## config.mk

```make
export PLATFORM = ihp-sg13g2
export DESIGN_NAME = alu_muldiv_ctrl_flat
export DESIGN_NICKNAME = d
export VERILOG_FILES = /design/src/rtl/alu_muldiv_ctrl_if.sv /design/src/rtl/alu_muldiv_ctrl.sv /design/src/flat_wrapper.sv
export SDC_FILE = /design/constraint.sdc
export NUM_CORES = 1
export LEC_CHECK = 0
export BUFFER_PORTS_ARGS = -buffer_cell sg13g2_buf_1
export CELL_PAD_IN_SITES_DETAIL_PLACEMENT = 0
export CELL_PAD_IN_SITES_GLOBAL_PLACEMENT = 1
export CORE_ASPECT_RATIO = 0.6
export CORE_MARGIN = 18
export CORE_UTILIZATION = 45
export DETAILED_ROUTE_END_ITERATION = 8
export PLACE_DENSITY_LB_ADDON = 0.1
export SYNTH_ARGS = -nofsm -noshare
export SYNTH_HDL_FRONTEND = slang
export SYNTH_SLANG_ARGS = --single-unit
```

## constraint.sdc

```tcl
create_clock -name clk -period 9.08 [get_ports clk]
set_input_delay 1.816 -clock clk [delete_from_list [all_inputs] [get_ports clk]]
set_output_delay 1.816 -clock clk [all_outputs]
set_load 0.01 [all_outputs]
```

## src/rtl/alu_muldiv_ctrl_if.sv

```systemverilog
// Bundle of ID/EX-side request signals and EX-side results for alu_muldiv_ctrl.
// The master drives the decoded instruction and operands; the slave is the control block.
interface alu_muldiv_ctrl_if #(
  parameter int DATA_WIDTH = 32,
  parameter int CTRL_WIDTH = 4
);
  logic                  start;
  logic [1:0]            ALUOp;
  logic [5:0]            funct;
  logic [DATA_WIDTH-1:0] src_a;
  logic [DATA_WIDTH-1:0] src_b;
  logic [CTRL_WIDTH-1:0] ALU_control_input;
  logic                  busy;
  logic                  done;
  logic                  stall;
  logic [DATA_WIDTH-1:0] hi;
  logic [DATA_WIDTH-1:0] lo;

  modport master (
    output start, ALUOp, funct, src_a, src_b,
    input  ALU_control_input, busy, done, stall, hi, lo
  );

  modport slave (
    input  start, ALUOp, funct, src_a, src_b,
    output ALU_control_input, busy, done, stall, hi, lo
  );
endinterface

```

## src/rtl/alu_muldiv_ctrl.sv

```systemverilog
// EX-stage ALU select decode plus iterative shift-add multiply / restoring divide with HI/LO.
// Optional macro MULDIV_EARLY_OUT_EN: multiply finishes once the remaining multiplier bits are zero.
module alu_muldiv_ctrl #(
  parameter int DATA_WIDTH = 32,
  parameter int CTRL_WIDTH = 4
) (
  input logic               clk,
  input logic               reset,
  alu_muldiv_ctrl_if.slave  bus
);

  localparam int W  = DATA_WIDTH;
  localparam int CW = $clog2(DATA_WIDTH) + 1;

  typedef enum logic [1:0] {S_IDLE, S_MUL, S_DIV, S_FIX} state_t;

  function automatic logic [W-1:0] f_cneg_w(input logic [W-1:0] v, input logic neg);
    return neg ? (~v + 1'b1) : v;
  endfunction

  function automatic logic [2*W-1:0] f_cneg_2w(input logic [2*W-1:0] v, input logic neg);
    return neg ? (~v + 1'b1) : v;
  endfunction

  state_t           r_state;
  logic [CW-1:0]    r_cnt;
  logic             r_done;
  logic             r_is_div;
  logic             r_div0;
  logic             r_neg_q;
  logic             r_neg_r;
  logic [W-1:0]     r_hi;
  logic [W-1:0]     r_lo;
  logic [2*W-1:0]   r_prod;
  logic [2*W-1:0]   r_mcand;
  logic [W-1:0]     r_mplier;

  logic [CTRL_WIDTH-1:0] w_alu_sel;
  logic             w_is_muldiv;
  logic             w_accept;
  logic             w_unsigned;
  logic             w_sa;
  logic             w_sb;
  logic             w_b_zero;
  logic [W-1:0]     w_a_mag;
  logic [W-1:0]     w_b_mag;
  logic             w_mul_last;
  logic [W:0]       w_shift;
  logic [W:0]       w_diff;
  logic [W-1:0]     w_rem_next;
  logic [W-1:0]     w_q_next;
  logic [2*W-1:0]   w_prod_fix;
  logic [W-1:0]     w_hi_fix;
  logic [W-1:0]     w_lo_fix;

  always_comb begin
    w_alu_sel = CTRL_WIDTH'(4'b1111);
    case (bus.ALUOp)
      2'b00: w_alu_sel = CTRL_WIDTH'(4'b0010);
      2'b01: w_alu_sel = CTRL_WIDTH'(4'b0110);
      2'b10: begin
        case (bus.funct)
          6'b100000: w_alu_sel = CTRL_WIDTH'(4'b0010);
          6'b100010: w_alu_sel = CTRL_WIDTH'(4'b0110);
          6'b100100: w_alu_sel = CTRL_WIDTH'(4'b0000);
          6'b100101: w_alu_sel = CTRL_WIDTH'(4'b0001);
          6'b101010: w_alu_sel = CTRL_WIDTH'(4'b0111);
          6'b100111: w_alu_sel = CTRL_WIDTH'(4'b1100);
          6'b000000: w_alu_sel = CTRL_WIDTH'(4'b1000);
          6'b000010: w_alu_sel = CTRL_WIDTH'(4'b1001);
          6'b000011: w_alu_sel = CTRL_WIDTH'(4'b1010);
          6'b010000: w_alu_sel = CTRL_WIDTH'(4'b1101);
          6'b010010: w_alu_sel = CTRL_WIDTH'(4'b1110);
          6'b011000, 6'b011001,
          6'b011010, 6'b011011: w_alu_sel = CTRL_WIDTH'(4'b0010);
          default:   w_alu_sel = CTRL_WIDTH'(4'b1111);
        endcase
      end
      default: w_alu_sel = CTRL_WIDTH'(4'b1111);
    endcase
  end

  // funct 0110xx: bit0 selects unsigned, bit1 selects divide
  assign w_is_muldiv = (bus.ALUOp == 2'b10) && (bus.funct[5:2] == 4'b0110);
  assign w_accept    = bus.start && w_is_muldiv;
  assign w_unsigned  = bus.funct[0];
  assign w_sa        = ~w_unsigned & bus.src_a[W-1];
  assign w_sb        = ~w_unsigned & bus.src_b[W-1];
  assign w_b_zero    = (bus.src_b == '0);
  assign w_a_mag     = f_cneg_w(bus.src_a, w_sa);
  assign w_b_mag     = f_cneg_w(bus.src_b, w_sb);

`ifdef MULDIV_EARLY_OUT_EN
  assign w_mul_last = (r_cnt == CW'(W-1)) || (r_mplier[W-1:1] == '0);
`else
  assign w_mul_last = (r_cnt == CW'(W-1));
`endif

  // Restoring divide step: remainder in r_prod upper half, quotient shifts in at the bottom
  assign w_shift    = {r_prod[2*W-1:W], r_prod[W-1]};
  assign w_diff     = w_shift - {1'b0, r_mcand[W-1:0]};
  assign w_rem_next = w_diff[W] ? w_shift[W-1:0] : w_diff[W-1:0];
  assign w_q_next   = {r_prod[W-2:0], ~w_diff[W]};

  always_comb begin
    w_prod_fix = f_cneg_2w(r_prod, r_neg_q);
    w_hi_fix   = w_prod_fix[2*W-1:W];
    w_lo_fix   = w_prod_fix[W-1:0];
    if (r_div0) begin
      w_hi_fix = r_prod[2*W-1:W];
      w_lo_fix = '1;
    end else if (r_is_div) begin
      w_hi_fix = f_cneg_w(r_prod[2*W-1:W], r_neg_r);
      w_lo_fix = f_cneg_w(r_prod[W-1:0], r_neg_q);
    end
  end

  always_ff @(posedge clk or posedge reset) begin
    if (reset) begin
      r_state  <= S_IDLE;
      r_cnt    <= '0;
      r_done   <= 1'b0;
      r_is_div <= 1'b0;
      r_div0   <= 1'b0;
      r_neg_q  <= 1'b0;
      r_neg_r  <= 1'b0;
      r_hi     <= '0;
      r_lo     <= '0;
    end else begin
      r_done <= 1'b0;
      case (r_state)
        S_IDLE: begin
          if (w_accept) begin
            r_cnt    <= '0;
            r_is_div <= bus.funct[1];
            r_div0   <= bus.funct[1] && w_b_zero;
            r_neg_q  <= w_sa ^ w_sb;
            r_neg_r  <= w_sa;
            if (bus.funct[1] && w_b_zero) r_state <= S_FIX;
            else if (bus.funct[1])        r_state <= S_DIV;
            else                          r_state <= S_MUL;
          end
        end
        S_MUL: begin
          r_cnt <= r_cnt + 1'b1;
          if (w_mul_last) r_state <= S_FIX;
        end
        S_DIV: begin
          r_cnt <= r_cnt + 1'b1;
          if (r_cnt == CW'(W-1)) r_state <= S_FIX;
        end
        S_FIX: begin
          r_hi    <= w_hi_fix;
          r_lo    <= w_lo_fix;
          r_done  <= 1'b1;
          r_state <= S_IDLE;
        end
        default: r_state <= S_IDLE;
      endcase
    end
  end

  // Working datapath registers carry no reset; control state decides when they matter
  always_ff @(posedge clk) begin
    case (r_state)
      S_IDLE: begin
        if (w_accept) begin
          if (bus.funct[1] && w_b_zero) begin
            r_prod <= {bus.src_a, {W{1'b0}}};
          end else if (bus.funct[1]) begin
            r_prod  <= {{W{1'b0}}, w_a_mag};
            r_mcand <= {{W{1'b0}}, w_b_mag};
          end else begin
            r_prod   <= '0;
            r_mcand  <= {{W{1'b0}}, w_a_mag};
            r_mplier <= w_b_mag;
          end
        end
      end
      S_MUL: begin
        if (r_mplier[0]) r_prod <= r_prod + r_mcand;
        r_mcand  <= r_mcand << 1;
        r_mplier <= r_mplier >> 1;
      end
      S_DIV: r_prod <= {w_rem_next, w_q_next};
      default: ;
    endcase
  end

  assign bus.ALU_control_input = w_alu_sel;
  assign bus.busy  = (r_state != S_IDLE);
  assign bus.done  = r_done;
  assign bus.stall = (r_state != S_IDLE) | w_accept;
  assign bus.hi    = r_hi;
  assign bus.lo    = r_lo;

endmodule

```

## src/flat_wrapper.sv

```systemverilog
// flat-port wrapper written by rule: the top's interface ports become plain ports
module alu_muldiv_ctrl_flat 
#(
  parameter int DATA_WIDTH = 32,
  parameter int CTRL_WIDTH = 4
)
  (clk, reset, bus_start, bus_ALUOp, bus_funct, bus_src_a, bus_src_b, bus_ALU_control_input, bus_busy, bus_done, bus_stall, bus_hi, bus_lo);
  alu_muldiv_ctrl_if #(.DATA_WIDTH(DATA_WIDTH), .CTRL_WIDTH(CTRL_WIDTH)) bus_i ();
  input logic clk;
  input logic reset;
  input wire logic [$bits(bus_i.start)-1:0] bus_start;
  input wire logic [$bits(bus_i.ALUOp)-1:0] bus_ALUOp;
  input wire logic [$bits(bus_i.funct)-1:0] bus_funct;
  input wire logic [$bits(bus_i.src_a)-1:0] bus_src_a;
  input wire logic [$bits(bus_i.src_b)-1:0] bus_src_b;
  output wire logic [$bits(bus_i.ALU_control_input)-1:0] bus_ALU_control_input;
  output wire logic [$bits(bus_i.busy)-1:0] bus_busy;
  output wire logic [$bits(bus_i.done)-1:0] bus_done;
  output wire logic [$bits(bus_i.stall)-1:0] bus_stall;
  output wire logic [$bits(bus_i.hi)-1:0] bus_hi;
  output wire logic [$bits(bus_i.lo)-1:0] bus_lo;
  assign bus_i.start = bus_start;
  assign bus_i.ALUOp = bus_ALUOp;
  assign bus_i.funct = bus_funct;
  assign bus_i.src_a = bus_src_a;
  assign bus_i.src_b = bus_src_b;
  assign bus_ALU_control_input = bus_i.ALU_control_input;
  assign bus_busy = bus_i.busy;
  assign bus_done = bus_i.done;
  assign bus_stall = bus_i.stall;
  assign bus_hi = bus_i.hi;
  assign bus_lo = bus_i.lo;
  alu_muldiv_ctrl #(.DATA_WIDTH(DATA_WIDTH), .CTRL_WIDTH(CTRL_WIDTH)) u_core (.clk(clk), .reset(reset), .bus(bus_i));
endmodule
```

== Word level (Yosys, flattened, before mapping) ==
Memory sizes are Yosys's and may differ from the RTL's.
Index checks and enable logic that the tools add are counted.
Widths: inputs -> output; s select.
Word-level totals
  ROM bits: 256
  register bits: 237
  latch bits: 0
  memory bits (writable): 0
  memories kept: 1
  logic and storage cells: 93
Operators by class
  reductions and logical operators: 17
  $add $sub $neg: 8
  $mul: 0
  muxes and demuxes: 32
  shift-type cells: 0
  bitwise operators: 11
  equality and inequality tests: 12
  divide/modulo/power cells: 0
  order comparisons: 0
Memory list
  (name not given): depth 64, bits a word 4, rd ports 1, clocked after memory_dff 0, write ports 0, line alu_muldiv_ctrl.sv:62  | case (bus.funct)
Operators with widths (count)
  $mux 32: 14
  $mux 64: 6
  $pmux 64 s3: 1
  $add 32x1->32 const B: 4
  $not 32->32: 4
  $pmux 64 s2: 1
  $add 64x1->64 const B: 1
  $add 64x64->64: 1
  $not 64->64: 1
  $pmux 32 s2: 1
  $sub 33x32->33: 1
  $logic_not 32->1: 1
  $pmux 4 s3: 1
  $pmux 6 s2: 1
  $mux 2: 4
  $add 6x1->6 const B: 1
  $eq 2x2->1 const B: 3
  $eq 6x5->1 const B: 1
  $mux 6: 1
  $ne 2x1->1 const B: 3
  $pmux 2 s3: 1
  $reduce_and 2->1: 3
  $reduce_and 3->1: 2
  $reduce_bool 2->1: 3
  other kinds (13): 20

== Depth between registers and ports, before layout ==
Gate-level depths: netlist of run 1.
  depth after elaboration: 7
  mapped depth: 24
  mapped depth without buffers: 16

== Worst setup path after synthesis of run 1 ==
Ideal clock, no wire load.
  kind: input port to output port
  from: in bus_funct[1]
  to: out bus_ALU_control_input[2]
  arrival time: 2484 ps
  slack: 4780 ps
  data required time: 7264 ps
  cell stages on the path: 6
  cells stage by stage: buf_1 > buf_1 > buf_1 > o21ai_1 > nand3_1 > nand2b_1
Between the ends
  cells in the longest elaborated chain, start to end: 2
RTL lines
  start: declaration: line flat_wrapper.sv:13  | input wire logic [$bits(bus_i.funct)-1:0] bus_funct;
  $mem_v2 64x4
  $pmux 4 s3: line alu_muldiv_ctrl.sv:58  | case (bus.ALUOp)
  end: declaration: line flat_wrapper.sv:16  | output wire logic [$bits(bus_i.ALU_control_input)-1:0] bus_ALU_control_input;
No other way between the ends.

== Final worst setup path of run 1 ==
  from: in bus_src_b[0]
  to: reg u_core.r_mcand[38]
Between the ends
  cells in the longest elaborated chain, start to end: 4
RTL lines
  start: declaration: line flat_wrapper.sv:15  | input wire logic [$bits(bus_i.src_b)-1:0] bus_src_b;
  $logic_not 32->1: line alu_muldiv_ctrl.sv:89  | assign w_b_zero = (bus.src_b == '0);
  $logic_and 1x1->1: line alu_muldiv_ctrl.sv:168  | if (bus.funct[1] && w_b_zero) begin
  $ne 2x2->1 (no line)
  $reduce_and 3->1 (no line)
  end signal: assignment: line alu_muldiv_ctrl.sv:172  | r_mcand <= {{W{1'b0}}, w_b_mag};
  end signal: assignment: line alu_muldiv_ctrl.sv:175  | r_mcand <= {{W{1'b0}}, w_a_mag};
  end signal: assignment: line alu_muldiv_ctrl.sv:182  | r_mcand <= r_mcand << 1;
  end: declaration: line alu_muldiv_ctrl.sv:35  | logic [2*W-1:0] r_mcand;
No other way between the ends.
A chain may end at the register's enable or synchronous reset.

==> results.txt, run 1 <==
After detailed routing, the average wire length per cell comes to 31.79 µm. In this design, the stage delay of the slowest critical-path cell is 0.29 ns. The count of cell types in the netlist is 35, and the die width is 405.7 µm.

The number of detailed-routing iterations run before antenna repair is 6, and the Metal4 wirelength from detailed routing is 3.817 mm. The clock reaches the later pin of the worst-skew pair after 0.27 ns. The smallest hold slack is 0.2783 ns, and the effective utilization at floorplan is 45.61%.

The cell count after synthesis came out at 2,899. Walking the worst path, the cells encountered are buf_1 > nor4_2 > nand4_1 > nor4_2 > nand3b_1 > nor4_2 > nand4_1 > nor2_2 > nand3_1 > or2_1 > or4_1 > a21oi_1 > or2_1 > buf_1 > buf_1 > buf_1 > buf_1 > a22oi_1 > inv_1. Pin placement for this block handled 146 I/O pins. Worst flop-to-flop path endpoint: u_core.r_prod[56].

The region available for standard cell placement spans 80,930 µm². The worst hold path was traced through 2 stages. The die covers 104,600 µm². The peak fanout along the critical path works out to 8. The leading cell type in the layout, fill and taps excluded was buf_1. For this run, the total global-route usage over all layers was measured as 12.13%. Worst hold path startpoint: u_core.bus.hi[14].

The area growth from synthesis to layout is 7.673%. The power density over the cells was 138.5 nW/µm²; the standard-cell row count was 58. Summed over all cells, the static leakage comes to 2721 nW. The average instance in the mapped netlist occupies 12.73 µm².

The transition time at the pin with the least slew margin came out at 0.6662 ns. The first global-routing pass estimated 147.3 mm of wire. For this run, the post-layout net count is 3,202. TritonCTS built the clock tree. Counting every sink on the clock net gives 237. The buffers plus inverters on the worst setup path was 6; the clock period minus final worst setup slack was 5.090 ns. The logs give 0 for the number of buffers inserted by post-CTS setup repair and 44.69 mm for the Metal2 wire length. For this floorplan the total number of well-tap instances is 0. The first routing iteration left 1,284 violations. Of the available clock period, the critical path in the final layout requires 56.06%.

The routed length on Metal3 is 50.48 mm, and the count of final hold-check violations is 0. The DRC violation count after routing came out at 0. The number of antenna repair diodes is 0, and the CTS buffer count is 39. In this run the number of H-tree levels came out at 3. Class of the tightest hold or removal check: flip-flop to flip-flop. The worst setup path is launched from a primary input.

Across the run, the number of max-cap violations was 0. The run gives 0 as the initial antenna violation count. During placement, the flow inserted port buffers numbering 145.

Setup repair after global routing left no endpoint under its margin. Clock-pin slew was measured on the worst setup and hold paths at 0.02 ns. The layout cell share with drive strength beyond 1 is 1.982%, and the number of cell instances on the worst register-to-register path is 19. The via density per instance is 6.530, and the number of global-route vias before repair is 20,380.

Critical path's top delay family: simple AND/OR/NAND/NOR gates. The largest net degree at the start of global routing came out at 9. Number of max-fanout violations in the final report: 0.

The number of pins exceeding their max-slew limit in the final report came out at 0. Setup violations remaining at the end of the flow were counted as 0. From bottom edge to top edge, the die measures 257.8 µm.

Counting along the longest clock path gives a buffer depth of 3. The tools report the library cell used as clock root buffer as buf_16. The top cell types in the final layout, fill and taps aside, are buf_1, o21ai_1, nor2_1. After legalization and detailed placement, the total HPWL measured 81.62 mm. The hold path endpoint is u_core.bus.hi[14]. The tools report the wire length after detailed routing as 99.45 mm. Overall power consumption after layout is estimated at 5.506 mW. Summing every instance area after synthesis gives 36,910 µm².

The largest individual stage delay along the critical path comes from the cell or4_1. The sort of element at the end of the critical path was a flip-flop. Among the stages of the critical path, the cell type that occurs most often is buf_1. Across all register-to-register paths, the minimum setup slack is 5.04 ns. The flip-flop and latch count after synthesis was 237.

The logs give 1 for the synthesis warning total and 20,430 for the total via count in the routed design. VDD sags by at most 2.846 mV. Static timing analysis puts the maximum clock frequency at 196.5 MHz. The tools report the largest clock skew in the final design as 0.008427 ns. For this design, the CTS-stage hold fixing added 0 buffers. The proportion of synthesized chip area in sequential cells was 31.46%. Classification of the worst setup path: primary input to flip-flop.

After global routing the overflow that remains totals 0. Routability-driven placement finished with a final weighted congestion of 0.5333. The flow ran to the end, and the final reports show no timing, DRC or antenna violations. In this run the critical register-to-register path is launched from u_core.r_mcand[7]. Gates resized during post-CTS repair numbered 0. For the worst setup path, the data arrival time is 5.24 ns. For the worst path required time, the log shows 9.23 ns. The detail route stage leaves a number of antenna-violating nets equal to 0. The accumulated negative setup slack is 0 ns.

The worst slew slack as a fraction of its limit was 73.43%.
-- metal layers --
layer   global-route usage (%)  up-vias  share of wire, %
Metal5                  0.1551        -              0.47
Metal4                  0.1762       28               3.8
Metal3                   22.47      637                51
Metal2                   26.00     9491                45
Metal1                       -    10270                 -
-- through the flow --
stage	area [µm²]	utilization [%]	setup slack [ns]	std cells
finish	39740	49.11	3.990	3128
global route	39740	49.11	3.640	3128
CTS	39740	49.11	4.012	3128
detailed placement	37860	46.78	3.688	3086
global placement	37860	46.78	3.774	3086
floorplan	38060	-	4.780	3058
-- cells in the mapped netlist, drive strengths merged --
library cell | count | area (µm²)
a21o | 49 | 622.3
a21oi | 197 | 1804
a221oi | 50 | 725.8
a22oi | 163 | 1768
and2 | 52 | 471.7
and3 | 14 | 177.8
and4 | 16 | 232.2
buf | 371 | 3101
dfrbpq | 237 | 11610
inv | 170 | 925.3
mux2 | 32 | 580.6
nand2 | 271 | 1970
nand2b | 50 | 453.6
nand3 | 81 | 734.8
nand3b | 13 | 165.1
nand4 | 33 | 359.3
nor2 | 273 | 1989
nor2b | 41 | 372.0
nor3 | 84 | 776.6
nor4 | 36 | 522.5
o21ai | 345 | 3130
or2 | 40 | 362.9
or3 | 12 | 152.4
or4 | 8 | 116.1
tiehi | 1 | 7.258
xnor2 | 169 | 2453
xor2 | 91 | 1321
-- state kept, by name (all words and copies together) (netlist names), 2 cells and up --
register / count
u_core.r_mplier: 32
u_core.r_cnt: 6
u_core.bus.lo: 32
u_core.bus.hi: 32
u_core.r_prod: 64
u_core.r_state: 2
u_core.r_mcand: 64
-- area by class of cell --
class                           instances  area (µm²)
Tie cell                              160        1161
Fill cell                            4992       41180
Inverter                              170       925.3
Timing Repair Buffer                  399        2896
Clock buffer                           42        1883
Multi-Input combinational cell       2120       21270
Sequential cell                       237       11610
-- where the power goes --
| group | switching (mW) | total [mW] | internal, mW |
|---|---|---|---|
| logic | 1.48 | 2.30 | 0.815 |
| registers | 0.280 | 2.19 | 1.91 |
| clock network | 0.355 | 1.02 | 0.665 |
-- tightest hold or removal path: stages (launching register included) --
cell and delay (ns):
dfrbpq_1 0.17, nand2_1 0.03, o21ai_1 0.04
-- cells by family (layout without fill, tap and decap cells) --
group                     count (synthesis)  in the layout  share of synthesized area, %
DFF                                     237            237                         31.46
AOI/OAI and AO/OA                       804            804                         21.81
muxes                                    32             32                         1.573
xor gates and xnor gates                260            260                         10.23
other                                     1            160                       0.01967
buffers and inverters                   541            611                         10.91
and+or+nand+nor                        1024           1024                         24.00
-- worst max-delay path by stage --
stage                      start                  endpoint  slack, ns  cells past startpoint
detailed placement  bus_src_b[0]        u_core.r_mcand[38]       3.69                     19
floorplan           bus_funct[1]  bus_ALU_control_input[2]       4.78                      6
CTS                 bus_src_b[0]        u_core.r_mcand[38]       4.01                     19
global route        bus_src_b[0]        u_core.r_mcand[38]       3.64                     19
global placement    bus_src_b[0]        u_core.r_mcand[35]       3.77                     19
finish              bus_src_b[0]        u_core.r_mcand[38]       3.99                     19
No activity file was read; power rests on OpenSTA's default activity.
==> run 2, diff against run 1 <==
==> constraint.sdc (replaced) <==
create_clock -name clk -period 4.7 [get_ports clk]
set_input_delay 0.94 -clock clk [delete_from_list [all_inputs] [get_ports clk]]
set_output_delay 0.94 -clock clk [all_outputs]
set_load 0.01 [all_outputs]
==> run 2 against run 1 <==
Effect of this change:
- non-clock buffer count grew 6
- worst hold slack barely moved
- sequential cell count unchanged
- register-to-register slack worse by 4.4 ns
- cell count grew 0.19%
- first-iteration DRC count is 10% higher
- global-route usage rose by 0.22 points
- sequential share of layout area hardly changed
- routed wire length is 1.2% higher
- largest cell class unchanged
==> results.txt, run 2 (synthesis results as in run 1) <==
The run finished with clean final reports. TritonCTS built the clock tree. After clock tree synthesis, the repair step resized 0 gates. After detailed routing, the number of remaining DRC violations is 0. The initial utilization of the core area, before any placement, comes to 45.61%. The die is 257.8 µm tall. The H-tree was split into 3 levels.

The via density per instance is 6.557. After the flow finishes, the layout carries non-filler instances totaling 3,134. The worst path uses 87.08% of the clock period. The top cell types in the final layout, fill and taps aside, are buf_1, o21ai_1, nor2_1.

The logs give 20,540 for the number of global-route vias before repair and 0 for the number of pins exceeding their max-slew limit in the final report. The final setup violation count came out at 0. Summed over all cells, the static leakage comes to 2714 nW.

On the worst path, the slowest cell contributes a delay of 0.30 ns. The clock latency reported for the late side of the worst-skew pair was 0.27 ns; the worst slew slack as a fraction of its limit was 70.87%. The hold buffer count at CTS is 0, and the first-pass GRT wire length is 149.7 mm. For the routability congestion estimate, the log shows 0.5168. Peak fanout along the critical path: 8. IR analysis of the VDD net gives a maximum drop of 11.17 mV. The critical path's top delay family was simple AND/OR/NAND/NOR gates.

The routed design has 100.7 mm of wire. Clock tree synthesis selected as its root buffer the cell buf_16. The run gives 0 ns as the accumulated negative setup slack. The tightest hold path in the finished design has a slack of 0.2781 ns. The data arrival time of the worst path is 4.24 ns.

The die outline area was 104,600 µm². Classification of the worst setup path: primary input to flip-flop. Dividing the detail-routed wire length by the instance count gives 32.12 µm. The die width was 405.7 µm.

Buffers added to address setup during post-CTS repair amount to 0. The post-CTS clock slew at the launch and capture registers of the worst setup and hold paths is 0.02 ns, and the total I/O pin count is 146. The layout cell share with drive strength beyond 1 is 2.202%. The number of buffers and inverters on the critical path is 5. The tightest min-delay check is of the flip-flop to flip-flop type.

For the pin with the worst max-slew slack, the measured transition is 0.7305 ns. The signal on the critical path passes through buf_1 > nor4_2 > nand4_1 > nor4_2 > nand3b_1 > nor4_2 > nand4_1 > nor2_2 > nand3_1 > or2_1 > or4_1 > a21oi_1 > or2_1 > buf_1 > buf_2 > buf_1 > a22oi_1 > inv_1. Tap insertion was completed with 0 tapcells. The HPWL after detailed placement is 82.33 mm. The worst setup path is captured at a flip-flop. The total via count in the routed design was 20,550; the final non-filler cell area was 39,800 µm². The area growth from synthesis to layout works out to 7.841%.

After layout, the minimum clock period comes to 4.093 ns. The tools report the number of inserted filler cells in the final layout as 4,984. The tools report the element type at the critical path start as a primary input. The post-place instance area was 37,920 µm²; the clock sink count was 237.

The slowest stage of the critical path is the or4_1 cell. Worst path required time: 4.85 ns. The tools report the overall global routing resource usage as 12.35%.

The logs give 39 for the CTS buffer count and 0 for the number of max-fanout violations in the final report. The initial antenna violation count was 0; the count of final hold-check violations was 0. The final layout contains 3,208 nets.

After floorplanning, the core was divided into 58 placement rows. In the final layout, the registers with the most flip-flops are u_core.r_mcand x64, u_core.r_prod x64. Number of detailed-routing iterations run before antenna repair: 5. Dividing total power by cell area gives a power density of 268.3 nW/µm². 0 antenna diodes ended up in the layout. Setup repair after global routing left no endpoint under its margin.

The run gives 0.007854 ns as the largest clock skew in the final design. Cells fill 49.19% of the core in the end. Static timing analysis puts the maximum clock frequency at 244.3 MHz. Setup slack at placement: 0.3639 ns.

The initial detailed-routing violation count came out at 1,412. The number of violations of the max-capacitance limit was 0. The run gives 3,092 as the placed cell count. Entering global routing, the biggest net connects 9 pins.

The number of routed nets with antenna violations was 0; the post-layout total power was 10.68 mW. The run gives 3 as the maximum buffer depth of the clock tree. The run gives 80,930 µm² as the core box area. The setup slack after layout is 0.6072 ns. Leading cell type in the layout, fill and taps excluded: buf_1. The total overflow left after global routing is 0. Number of port buffers: 145.
[run 2: changes by cell type in the layout (fill, tap and decap cells not counted), sizes merged]
cell / before / now
buf: 441 / 447
[run 2: worst paths after layout]
kind	startpoint	endpoint	slack, ns	depth (start not counted)
min in group asynchronous	reset	u_core.bus.hi[3]	1.17	2
setup reg to reg	u_core.r_prod[0]	u_core.bus.hi[19]	0.67	18
hold / removal	u_core.bus.hi[1]	u_core.bus.hi[1]	0.28	2
setup / recovery	bus_src_b[0]	u_core.r_mcand[37]	0.61	18
hold reg to reg	u_core.bus.hi[1]	u_core.bus.hi[1]	0.28	2
max in group asynchronous	reset	u_core.bus.hi[25]	2.79	5
[run 2: final cells by class]
| cell class | instances | area, µm² | area share [%] |
|---|---|---|---|
| Clock buffer | 42 | 1883 | 4.732 |
| Inverter | 170 | 925.3 | 2.325 |
| Multi-Input combinational cell | 2120 | 21270 | 53.43 |
| Sequential cell | 237 | 11610 | 29.17 |
| Tie cell | 160 | 1161 | 2.917 |
| Timing Repair Buffer | 405 | 2957 | 7.430 |
[run 2: worst min-delay path, delay by kind of cell, from the launching register on]
kind            cells  cell delay, ns
flops               1            0.17
compound gates      1            0.04
simple gates        1            0.03
[run 2: where the power goes]
group / internal [mW] / switching, mW
registers: 3.68 / 0.548
clock network: 1.29 / 0.697
logic: 1.59 / 2.88
total: 6.55 / 4.12
[run 2: routing by layer]
metal	global-route usage [%]	wire (µm)	vias to the layer above	share of wire [%]
Metal1	-	-	10270	-
Metal2	26.07	44680	9631	44
Metal3	23.09	51610	622	51
Metal4	0.2254	3781	31	3.8
Metal5	0.2197	610	-	0.61
==> run 3, diff against run 2 <==
==> constraint.sdc (replaced) <==
create_clock -name clk -period 4.7 [get_ports clk]
set_input_delay 0.94 -clock clk [delete_from_list [all_inputs] [get_ports clk]]
set_output_delay 0.94 -clock clk [all_outputs]
set_load 0.02 [all_outputs]
==> run 3 against run 2 <==
Effect of this change:
- non-clock buffer count unchanged
- clock skew fell by 0.0013 ns
- design area stayed put
- via count down 0.78%
- sequential power barely moved
- register-to-register slack worse by 0.06 ns
- sequential cell count is the same
- critical path type is now flip-flop to flip-flop
- critical endpoint is now u_core.bus.hi[26]
- largest cell class unchanged
- largest power group unchanged
==> results.txt, run 3 (synthesis results as in run 1) <==
The wire length after detailed routing is 100.4 mm. The later pin in the worst-skew pair is clocked with a latency of 0.27 ns. The accumulated negative setup slack is 0 ns, and the initial antenna violation count is 0. For the finished layout, the period the worst path requires is 4.092 ns.

At the end of routability-driven placement, the weighted congestion stood at 0.5168. The floorplan step set the die height to 257.8 µm. The logs give 72.54% for the worst slew slack as a fraction of its limit and 82.27 mm for the HPWL after detailed placement. Setup repair after global routing left no endpoint under its margin. The logs give 3 for the count of H-tree levels built during CTS and 148.6 mm for the first-pass GRT wire length.

The tree is rooted in a buf_16. Hold path endpoint: u_core.bus.hi[1]. In the final layout, the registers with the most flip-flops are u_core.r_mcand x64, u_core.r_prod x64.

The initial detailed-routing violation count is 1,158. For the clock sink count, the log shows 237. The die width works out to 405.7 µm. The count of final hold-check violations is 0, and the net count of the finished layout is 3,208.

In this run the core area contains 58 standard-cell rows. The startpoint identified for the worst hold timing path is u_core.bus.hi[1]. Across every metal layer, demand over resource in global routing totals 12.28%. The data arrival time of the worst path is 4.24 ns.

Buffers inserted during clock tree synthesis total 39. The number of cell instances on the worst register-to-register path is 16. After detailed routing, the number of remaining DRC violations is 0. The number of tap instances came out at 0. The via density per instance came out at 6.506. In this run the tool buffered the top-level ports with 145 buffer cells. Gates resized during post-CTS repair numbered 0.

The area growth from synthesis to layout was 7.841%. For the worst setup path, the data required time is 4.85 ns. TritonCTS built the clock tree. The core box area came out at 80,930 µm².

Across all layers, the routed design uses 20,390 vias. The run gives 0.2779 ns as the smallest hold slack. The cell leakage power was 2726 nW. The layout cell share with drive strength beyond 1 is 2.202%. The tightest min-delay check is of the flip-flop to flip-flop type. For this design the top-level I/O count stands at 146. Worst flop-to-flop path endpoint: u_core.bus.hi[26]. Setup violations remaining at the end of the flow were counted as 0. The run gives 0.006572 ns as the largest clock skew in the final design.

The slack of the worst reg-to-reg path is 0.61 ns, and the largest net degree at the start of global routing is 9. For the number of pins exceeding their max-slew limit in the final report, the log shows 0. Summed over all layers, the global routing overflow is 0. Leaving out fill and tap cells, the most frequent cell in the layout is buf_1. The longest clock path from root to sink contains 3 buffers. The transition time at the pin with the least slew margin was 0.6885 ns; the number of antenna repair diodes was 0. In this run the power density over the cells is 269.8 nW/µm².

Across the VDD grid, the largest voltage drop is 6.583 mV. The setup slack at placement came out at 0.3903 ns. The run finished with clean final reports.

In this run the critical register-to-register path is launched from u_core.r_prod[0]. Once detail routing completed, the nets flagged for antenna violations numbered 0. The number of detailed-routing iterations run before antenna repair is 5.

The number of global-route vias before repair is 20,450, and the hold buffer count at CTS is 0. Along the worst hold path, the cell count comes to 2. STA classifies the critical path startpoint as a flip-flop.

For this run, the top clock speed supported by timing is 244.4 MHz. The peak fanout along the critical path is 7. After clock tree synthesis, the clock-pin slew on the worst setup and hold paths is 0.03 ns.

The logs give 45.61% for the effective utilization at floorplan and 104,600 µm² for the die outline area. Number of buffers inserted by post-CTS setup repair: 0. Max-cap violations in this run came to 0. STA classifies the critical path endpoint as a flip-flop. Classification of the worst setup path: flip-flop to flip-flop. Number of max-fanout violations in the final report: 0. The worst path uses 87.07% of the clock period.

The library cells used most frequently in the layout, excluding fill and tap cells, are buf_1, o21ai_1, nor2_1. Mean routed wirelength per cell: 32.03 µm. In the post-route analysis, the smallest setup slack over all paths is 0.6077 ns.
-- run 3: cell counts in the layout (fill, tap and decap cells not counted) --
No cell type changed its count.
-- run 3: how the worst max path moves through the flow --
stage	slack, ns	from	endpoint
4_1_cts	0.68	u_core.r_prod[0]	u_core.bus.hi[26]
3_5_place_dp	0.39	bus_src_b[0]	u_core.r_mcand[42]
5_1_grt	0.38	bus_src_b[0]	u_core.r_mcand[42]
2_1_floorplan	1.31	bus_src_b[1]	u_core.r_prod[35]
6_report	0.61	u_core.r_prod[0]	u_core.bus.hi[26]
3_3_place_gp	0.51	bus_src_b[0]	u_core.r_mcand[42]
-- run 3: cell type report --
class	instances	area [µm²]
Multi-Input combinational cell	2120	21270
Fill cell	4950	41120
Clock buffer	42	1883
Sequential cell	237	11610
Timing Repair Buffer	405	2957
Inverter	170	925.3
Tie cell	160	1161
-- run 3: metrics by stage --
stage	utilization, %	total power, mW	area [µm²]	std cells
floorplan	-	7.449	38060	3058
global route	49.19	11.32	39800	3134
CTS	49.19	10.66	39800	3134
global placement	46.86	8.589	37920	3092
detailed placement	46.86	8.660	37920	3092
finish	49.19	10.74	39800	3134
-- run 3: routing by layer --
metal	GRT usage (%)	part of all wire [%]	up-vias	wire length, µm
Metal2	26.02	45	9485	44840
Metal4	0.1270	3.6	33	3662
Metal3	22.96	51	590	51310
Metal5	0.2068	0.57	-	571
Metal1	-	-	10280	-
-- run 3: power by group --
| part | switching (mW) | total (mW) | internal (mW) |
|---|---|---|---|
| clock network | 0.694 | 1.98 | 1.29 |
| registers | 0.549 | 4.23 | 3.68 |
| logic | 2.94 | 4.53 | 1.59 |
| total | 4.18 | 10.7 | 6.56 |
-- run 3: critical path, stage by stage (launching register included) --
cell	delay [ns]
dfrbpq_1	0.23
buf_1	0.15
nor4_2	0.22
nand4_1	0.23
nor4_2	0.24
and4_1	0.25
nand4_1	0.20
or4_1	0.26
or4_1	0.24
or4_1	0.36
nor4_2	0.43
o21ai_1	0.20
nand2_1	0.14
nand3_1	0.31
o21ai_1	0.24
xor2_1	0.16
o21ai_1	0.06
